$ cat src/rtl/add_seq_pkg.sv
`default_nettype none
// ============================================================================
//  Module   : add_seq_pkg
//  Purpose  : Shared types and constants for the nibble-serial add/subtract
//             sequencer and its 4-bit adder slice.
//  Revision : 1.0  initial release
// ============================================================================
package add_seq_pkg;

    // Width of the shared ripple-carry adder slice
    localparam int SLICE_W = 4;

    // Sequencer states
    typedef enum logic [1:0] {
        IDLE = 2'd0,
        RUN  = 2'd1,
        DONE = 2'd2
    } state_e;

    // Operation encodings
    localparam logic OP_ADD = 1'b0;
    localparam logic OP_SUB = 1'b1;

    // Signed overflow: the carry into the sign bit disagrees with the carry out
    function automatic logic signed_ovf(input logic c_into_msb, input logic c_out);
        return c_into_msb ^ c_out;
    endfunction

endpackage : add_seq_pkg
`default_nettype wire

$ cat src/rtl/adder4_slice.sv
`default_nettype none
// ============================================================================
//  Module   : adder4_slice
//  Purpose  : Purely combinational 4-bit ripple-carry adder. Exposes both the
//             carry into bit 3 (for signed overflow) and the carry out.
//  Revision : 1.0  initial release
// ============================================================================
module adder4_slice
    import add_seq_pkg::*;
(
    input  logic [SLICE_W-1:0] a,
    input  logic [SLICE_W-1:0] b,
    input  logic               cin,
    output logic [SLICE_W-1:0] s,
    output logic               c3,
    output logic               cout
);

    // carry[i] is the carry into bit i; carry[SLICE_W] leaves the slice
    logic [SLICE_W:0] carry;

    assign carry[0] = cin;

    generate
        for (genvar i = 0; i < SLICE_W; i++) begin : g_bit
            assign s[i]       = a[i] ^ b[i] ^ carry[i];
            assign carry[i+1] = (a[i] & b[i]) | (a[i] & carry[i]) | (b[i] & carry[i]);
        end
    endgenerate

    assign c3   = carry[SLICE_W-1];
    assign cout = carry[SLICE_W];

endmodule : adder4_slice
`default_nettype wire

$ cat src/rtl/ripple_add_sequencer.sv
`default_nettype none
// ============================================================================
//  Module   : ripple_add_sequencer
//  Purpose  : Multi-precision add/subtract that time-shares one 4-bit adder
//             slice, processing one nibble per cycle from LSB to MSB with the
//             carry held in a register between passes. Start/done handshake.
//  Revision : 1.0  initial release
// ============================================================================
module ripple_add_sequencer
    import add_seq_pkg::*;
#(
    parameter int WIDTH = 16
)(
    input  logic             clk,
    input  logic             rst,
    input  logic             start,
    input  logic             op,
    input  logic [WIDTH-1:0] a,
    input  logic [WIDTH-1:0] b,
    input  logic             cin,
    output logic             busy,
    output logic             done,
    output logic [WIDTH-1:0] sum,
    output logic             cout,
    output logic             ovf
);

    localparam int NSLICE = WIDTH / SLICE_W;
    localparam int IDX_W  = (NSLICE > 1) ? $clog2(NSLICE) : 1;
    localparam logic [IDX_W-1:0] LAST_IDX = IDX_W'(NSLICE - 1);

    // ------------------------------------------------------------------------
    // State and datapath registers
    // ------------------------------------------------------------------------
    state_e             state_q;
    logic [WIDTH-1:0]   a_q;        // operand A as accepted
    logic [WIDTH-1:0]   b_q;        // operand B, already inverted for subtract
    logic [WIDTH-1:0]   acc_q;      // partial result, filled nibble by nibble
    logic [WIDTH-1:0]   acc_d;
    logic               carry_q;    // carry between nibble passes
    logic [IDX_W-1:0]   idx_q;      // nibble currently on the slice

    logic               busy_q;
    logic               done_q;
    logic [WIDTH-1:0]   sum_q;
    logic               cout_q;
    logic               ovf_q;

    // Slice interface
    logic [SLICE_W-1:0] slice_a;
    logic [SLICE_W-1:0] slice_b;
    logic [SLICE_W-1:0] slice_s;
    logic               slice_c3;
    logic               slice_cout;

    // Route the active nibble to the slice and merge its sum into the accumulator
    always_comb begin
        slice_a = '0;
        slice_b = '0;
        acc_d   = acc_q;
        for (int i = 0; i < NSLICE; i++) begin
            if (idx_q == IDX_W'(i)) begin
                slice_a                     = a_q[i*SLICE_W +: SLICE_W];
                slice_b                     = b_q[i*SLICE_W +: SLICE_W];
                acc_d[i*SLICE_W +: SLICE_W] = slice_s;
            end
        end
    end

    adder4_slice u_slice (
        .a    (slice_a),
        .b    (slice_b),
        .cin  (carry_q),
        .s    (slice_s),
        .c3   (slice_c3),
        .cout (slice_cout)
    );

    // Sequencer FSM with registered handshake and result outputs
    always_ff @(posedge clk) begin
        if (rst) begin
            state_q <= IDLE;
            a_q     <= '0;
            b_q     <= '0;
            acc_q   <= '0;
            carry_q <= 1'b0;
            idx_q   <= '0;
            busy_q  <= 1'b0;
            done_q  <= 1'b0;
            sum_q   <= '0;
            cout_q  <= 1'b0;
            ovf_q   <= 1'b0;
        end else begin
            case (state_q)
                IDLE: begin
                    done_q <= 1'b0;
                    if (start) begin
                        // Subtract is A + ~B + 1; the +1 rides in on the carry
                        a_q     <= a;
                        b_q     <= (op == OP_SUB) ? ~b : b;
                        carry_q <= (op == OP_SUB) ? 1'b1 : cin;
                        acc_q   <= '0;
                        idx_q   <= '0;
                        busy_q  <= 1'b1;
                        state_q <= RUN;
                    end
                end

                RUN: begin
                    acc_q   <= acc_d;
                    carry_q <= slice_cout;
                    if (idx_q == LAST_IDX) begin
                        // Results are only touched here so they stay stable
                        // between completions
                        idx_q   <= '0;
                        busy_q  <= 1'b0;
                        done_q  <= 1'b1;
                        sum_q   <= acc_d;
                        cout_q  <= slice_cout;
                        ovf_q   <= signed_ovf(slice_c3, slice_cout);
                        state_q <= DONE;
                    end else begin
                        idx_q <= idx_q + 1'b1;
                    end
                end

                DONE: begin
                    // Any start seen here is dropped; it must come back in IDLE
                    done_q  <= 1'b0;
                    state_q <= IDLE;
                end

                default: begin
                    busy_q  <= 1'b0;
                    done_q  <= 1'b0;
                    state_q <= IDLE;
                end
            endcase
        end
    end

    assign busy = busy_q;
    assign done = done_q;
    assign sum  = sum_q;
    assign cout = cout_q;
    assign ovf  = ovf_q;

endmodule : ripple_add_sequencer
`default_nettype wire

$ cat config.mk
export PLATFORM = asap7
export DESIGN_NAME = ripple_add_sequencer
export DESIGN_NICKNAME = d
export VERILOG_FILES = /design/src/rtl/add_seq_pkg.sv /design/src/rtl/adder4_slice.sv /design/src/rtl/ripple_add_sequencer.sv
export SDC_FILE = /design/constraint.sdc
export NUM_CORES = 1
export LEC_CHECK = 0
export BUFFER_PORTS_ARGS = -buffer_cell BUFx2_ASAP7_75t_R
export CAP_MARGIN = 20
export CORE_UTILIZATION = 40
export CORNER = WC
export DETAILED_ROUTE_END_ITERATION = 12
export GPL_TIMING_DRIVEN = 0
export PLACE_DENSITY = 0.58
export SLEW_MARGIN = 20
export SYNTH_ARGS = -nofsm -noshare
export SYNTH_HDL_FRONTEND = slang
export SYNTH_SLANG_ARGS = --single-unit
$ cat constraint.sdc
# times in ps, capacitances in fF
create_clock -name clk -period 980 [get_ports clk]
set_input_delay 49 -clock clk [delete_from_list [all_inputs] [get_ports clk]]
set_output_delay 49 -clock clk [all_outputs]
set_load 0.5 [all_outputs]
==> impl_metrics.yaml, run 1 <==
layout:
  areaGrowthSynthToFinish_pct: 15.4
  insertedDiodeCount: 0
  layout-drive-gt1-share_pct: 54.2
  fin_cells: 560
  nNetsFinal: 514
critical_path:
  cpMaxStageDelayCell: "FAx1_ASAP7_75t_R"
  cp_max_fo: 10
  timing.rr.end: "acc_q[7]"
  crit_path_max_incr_delay_ps: 158
  setup.worst_path.end_class: "flip-flop"
  worst-endpoint-required_ps: 1066
  startpoint: "idx_q[1]"
  worst_setup_path_start_kind: "flip-flop"
  cpLargestDelayFamily: "adder cells"
  timing_worst_setup_path_type: "flip-flop to flip-flop"
  worst_path_cell_chain: "BUFx6f -> INVx1 -> BUFx2 -> AO21x1 -> OA21x2 -> FAx1 -> FAx1 -> INVx1 -> FAx1 -> FAx1 -> AO32x1 -> BUFx2"
  critPathBufInv: 5
  path_common_cell: "FAx1_ASAP7_75t_R"
  r2r_setup_slack_ps: 240
  r2r.worst_path.cells: 12
  worstPathArrival_ps: 826
  reg2reg_from: "idx_q[1]"
sta:
  setup_viol_count_final: 0
  clock_period_minus_final_worst_setup_slack_ps: 740
  grt_setup_unrepaired: "false"
  report.final.slew_viol_count: 0
  slew_headroom_pct: 37.1
  skew_ps: 5.86
  tightestPinTransition_ps: 201
  max_clock_freq_mhz: 1350
  report.final.hold_viol_count: 0
  totalNegativeSetupSlack_ps: 0
  fin_crit_sh_pct: 75.5
die:
  start_util_pct: 41.3
  dieHeight_um: 13.4
  std_cell_rows: 41
  coreArea_um2: 126
  die_w_um: 13.4
  io-pin-count: 57
  design.die.area_um2: 179
yosys:
  ys_seq_area_share_pct: 38.9
  post_synth.cell_area_avg_um2: 0.127
  async_flop_share_pct: 0
  synth_net_count: 449
  netlist_instances: 408
  synth.yosys.warnings: 1
  synthesis.area_um2: 51.8
  ys_seq_elements: 69
  synth.lib_cells_used.distinct: 27
  post-synth-top-count-cell: "BUFx2_ASAP7_75t_R"
  synth_largest_area_cell: "DFFHQNx1_ASAP7_75t_R"
  largest_cells_by_area_after_synthesis: "DFFHQNx1_ASAP7_75t_R (39%), OA211x2_ASAP7_75t_R (11%), BUFx2_ASAP7_75t_R (10%)"
  synth.top_cell.area_share_pct: 38.9
  synth_common_cells: "BUFx2_ASAP7_75t_R (71), DFFHQNx1_ASAP7_75t_R (69), OA211x2_ASAP7_75t_R (49), NAND2x1_ASAP7_75t_R (48), INVx1_ASAP7_75t_R (38)"
  yosys_most_used_dff: "DFFHQNx1_ASAP7_75t_R"
routing:
  firstDrtPassIters: 4
  detail_route.wirelength.m2_um: 404
  totalWireLength_um: 960
  via_to_cell_ratio: 6.08
  remaining_drc_errors: 0
  wl_m3_um: 442
  total_number_of_vias: 3407
  drt-wirelength-per-cell_um: 1.71
  drt-initial-drc-count: 95
  ant_nets: 0
  dr_wl_m4_um: 77
clock_tree:
  cts.root.buffer_cell: "BUFx4_ASAP7_75t_R"
  cts-resized-gates: 0
  clk_pin_slew_ps: 32
  cts_buffer_depth: 2
  h_tree_depth_reported_by_cts: 3
  post-cts-setup-buffer-count: 0
  cts_sinks: 69
  clkLatencyLatePin_ps: 90
  postCtsHoldBufs: 0
  tritoncts_clock_tree: "built"
  tritoncts.num_buffers: 9
power_and_ir_drop:
  p_leak_nw: 776
  peakVddDrop_v: 0.000818
  pwr_density_cell_nw_per_um2: 2510
min_path:
  min_delay_path_depth: 3
  timing.hold.worst_endpoint: "a_q[3]"
  min_path_type: "input pin to flip-flop"
  holdCritStartpoint: "a[3]"
grt:
  grt_overflow: 0
  combined_global_route_utilization_of_all_metal_layers_pct: 6.92
  vias_in_the_first_global_route: 3326
  first_pass_grt_wire_length_um: 1560
  grt_start_max_net_pins: 11
placement:
  place.gp.congestion: 0.575
  place.port_buffers: 54
  dp_hpwl_um: 732
  post-place-cells: 544
run:
  maxCapViolations: 0
status:
  outcome: "completed"
==> registers in the layout (all words and copies together) (netlist names) <==
name	count
sum	16
busy	1
a_q	16
carry_q	1
acc_q	12
done	1
ovf	1
state_q	2
b_q	16
cout	1
idx_q	2
==> cell usage in the layout, fill, tap and decap left out, types with 11 or more instances in the layout <==
master and n:
INVx1_ASAP7_75t_R 38, XOR2x2_ASAP7_75t_R 17, OA21x2_ASAP7_75t_R 13, AO21x1_ASAP7_75t_R 21
DFFHQNx1_ASAP7_75t_R 69, BUFx2_ASAP7_75t_R 129, NAND2x1_ASAP7_75t_R 48, OA211x2_ASAP7_75t_R 49
OR2x2_ASAP7_75t_R 11, AND2x2_ASAP7_75t_R 15
==> power breakdown <==
part	internal [W]	switching [W]	total (W)	leakage, nW
logic	0.0000175	0.0000147	0.0000327	564
registers	0.0000704	0.00000270	0.0000733	185
clock network	0.0000222	0.0000218	0.0000441	26.6
total	0.000110	0.0000392	0.000150	776
==> kinds of logic after synthesis <==
group                      count (synthesis)  share of synthesized area, %
AOI/OAI and AO/OA                        106                          22.7
and+or+nand+nor                           92                          15.7
DFF                                       69                          38.9
buffers and inverters                    120                          15.9
xor gates and xnor gates                  17                          5.26
adders and majority gates                  4                          1.58
==> layout make-up <==
cell class | instances | area (um2)
plain buffers | 81 | 6.52
clock buffers | 16 | 1.65
fillers | 674 | 65.8
inverters | 39 | 1.72
multi-input cells | 219 | 23.4
flip-flops and latches | 69 | 20.1
well taps | 82 | 2.39
repair buffers | 54 | 3.94
==> through the flow <==
step | util (%) | setup slack (ps) | instance area, um2 | total power (W) | hold slack [ps]
floorplan | - | 336 | 51.8 | 0.000103 | 74.4
global placement | 46.3 | 244 | 58.1 | 0.000108 | 77.0
detailed placement | 46.3 | 244 | 58.1 | 0.000109 | 77.6
CTS | 47.6 | 238 | 59.8 | 0.000151 | 30.2
global route | 47.6 | 209 | 59.8 | 0.000155 | 27.7
finish | 47.6 | 240 | 59.8 | 0.000150 | 33.2
==> worst min-delay path, cell delays in order <==
cell and delay [ps]:
BUFx2_ASAP7_75t_R 23, OA211x2_ASAP7_75t_R 45, BUFx2_ASAP7_75t_R 29
==> routing by layer <==
metal | vias up | global-route usage [%] | share of wire, %
M3 | 154 | 13.3 | 46
M1 | 1420 | - | -
M6 | 0 | 0 | 0
M5 | 0 | 2.61 | 3.8
M7 | - | 0 | 0
M2 | 1790 | 15.2 | 42
M4 | 43 | 2.88 | 8.0
==> worst max path at each step <==
stage	to	cells after the start
floorplan	ovf	14
global placement	acc_q[7]	12
detailed placement	acc_q[7]	12
CTS	acc_q[7]	12
global route	acc_q[7]	12
finish	acc_q[7]	12
Note: power is estimated with default switching activity, not from simulation.
==> inputs of run 2 (changes only) <==
- PLACE_DENSITY: 0.58 -> 0.6
- clock period: 980 -> 600 ps (I/O delays scaled with it)
==> run 2 against run 1 <==
  * The run now ends with setup timing unresolved
  * Sequential share of layout area is 0.94 points lower
  * First-iteration DRC count grew 12%
  * Non-clock buffer count rose by 8
  * Routed wire length up 0.31%
==> impl_metrics.yaml, run 2 (synthesis gave the netlist of run 1 again) <==
sta:
  clock_period_minus_final_worst_setup_slack_ps: 624
  tightestPinTransition_ps: 160
  setup_viol_count_final: 7
  max_clock_freq_mhz: 1600
  timing.final.ws_setup_ps: -24.1
  skew_ps: 6.06
  grt_setup_unrepaired: "true"
  fin_crit_sh_pct: 104
  report.final.hold_viol_count: 0
  hold-worst-slack_ps: 12.0
  report.final.slew_viol_count: 0
  slew_headroom_pct: 50.0
die:
  start_util_pct: 41.3
  io-pin-count: 57
  dieHeight_um: 13.4
  std_cell_rows: 41
  die_w_um: 13.4
  coreArea_um2: 126
  design.die.area_um2: 179
min_path:
  timing.hold.worst_endpoint: "a_q[10]"
  min_delay_path_depth: 3
  min_path_type: "input pin to flip-flop"
  holdCritStartpoint: "a[10]"
routing:
  total_number_of_vias: 3445
  drt-wirelength-per-cell_um: 1.70
  firstDrtPassIters: 3
  remaining_drc_errors: 0
  totalWireLength_um: 963
  drt-initial-drc-count: 106
  ant_nets: 0
  via_to_cell_ratio: 6.07
critical_path:
  r2r.worst_path.cells: 13
  timing.rr.end: "sum[15]"
  reg2reg_from: "idx_q[1]"
  r2r_setup_slack_ps: -24
  cp_max_fo: 7
  worst-endpoint-required_ps: 691
  worst_setup_path_start_kind: "flip-flop"
  worstPathArrival_ps: 715
  setup.worst_path.end_class: "flip-flop"
  timing_worst_setup_path_type: "flip-flop to flip-flop"
placement:
  place.gp.congestion: 0.572
  dp_hpwl_um: 726
  detailed_place.area_um2: 58.5
  placement.setup.worst_slack_ps: -95.3
  post-place-cells: 544
  place.port_buffers: 54
grt:
  combined_global_route_utilization_of_all_metal_layers_pct: 6.96
  vias_in_the_first_global_route: 3363
  grt_overflow: 0
  grt_start_max_net_pins: 12
  first_pass_grt_wire_length_um: 1560
layout:
  postLayoutCellArea_um2: 61.5
  nNetsFinal: 522
  layout.cells.most_common_list: "BUFx2_ASAP7_75t_R (128), DFFHQNx1_ASAP7_75t_R (69), OA211x2_ASAP7_75t_R (49), NAND2x1_ASAP7_75t_R (48), INVx1_ASAP7_75t_R (36)"
  insertedDiodeCount: 0
  final_core_util_pct: 49.0
  areaGrowthSynthToFinish_pct: 18.7
  layout-drive-gt1-share_pct: 55.3
  layout.cells.most_common: "BUFx2_ASAP7_75t_R"
  fin_cells: 568
power_and_ir_drop:
  peakVddDrop_v: 0.00153
  pwr_density_cell_nw_per_um2: 4420
  p_leak_nw: 813
status:
  outcome: "finished, violations left"
  violations: "setup timing"
clock_tree:
  tritoncts.num_buffers: 9
  cts_buffer_depth: 2
  clk_pin_slew_ps: 33
  h_tree_depth_reported_by_cts: 3
  tritoncts_clock_tree: "built"
  cts_sinks: 69
  clkLatencyLatePin_ps: 92
  cts.root.buffer_cell: "BUFx4_ASAP7_75t_R"
run:
  maxCapViolations: 0
==> run 2: timing repair <==
| item | in CTS | in global routing |
|---|---|---|
| setup endpoints to repair | 14 | 10 |
| pin swaps | 8 | 8 |
| setup buffers | 12 | 2 |
| resized for setup | 4 | 2 |
| hold buffers | 0 | 1 |
| endpoints found under the hold margin | 0 | 2 |
==> run 2: worst max-delay path by stage <==
stage                   from        to  slack, ps  depth (start not counted)
floorplan           idx_q[1]       ovf        -18                         14
global placement    idx_q[1]  acc_q[7]        -95                         11
detailed placement  idx_q[1]  acc_q[7]        -95                         11
CTS                 idx_q[1]   sum[15]        -25                         13
global route        idx_q[1]   sum[15]        -49                         13
finish              idx_q[1]   sum[15]        -24                         13
==> run 2: area by class of cell <==
class / count / area, um2
buffer: 74 / 6.24
clock buffer: 16 / 2.27
fill: 700 / 64.0
inverter: 39 / 1.76
multi-input combinational: 219 / 23.6
sequential: 69 / 20.1
tap: 82 / 2.39
timing repair buffer: 69 / 5.09
==> run 2: where the power goes <==
group          switching (W)  internal [W]
sequential        0.00000448      0.000115
combinational      0.0000249     0.0000329
clock              0.0000372     0.0000564
total              0.0000666      0.000204
==> run 2: worst max-delay path: stages, from the launching register on <==
cell                  delay, ps
DFFHQNx1_ASAP7_75t_R         84
BUFx6f_ASAP7_75t_R           40
BUFx12f_ASAP7_75t_R          29
AND2x4_ASAP7_75t_R           26
AO21x1_ASAP7_75t_R           32
OA21x2_ASAP7_75t_R           41
FAx1_ASAP7_75t_R             47
FAx1_ASAP7_75t_R             40
INVx1_ASAP7_75t_R            30
FAx1_ASAP7_75t_R             45
FAx1_ASAP7_75t_R             99
BUFx3_ASAP7_75t_R            42
AND2x2_ASAP7_75t_R           31
OA21x2_ASAP7_75t_R           35
==> run 2: metal layers <==
layer	global-route usage (%)	routed length (um)	share of wire, %
M3	12.7	431	45
M2	16.2	425	44
M5	2.61	33	3.4
M4	2.88	73	7.6
M6	0	0	0
M7	0	0	0
==> run 2: metrics by stage <==
step                total power [W]  setup TNS (ps)
detailed placement         0.000177            -739
finish                     0.000272           -80.2
floorplan                  0.000168           -56.6
global placement           0.000177            -682
global route               0.000280            -251
CTS                        0.000273           -97.4
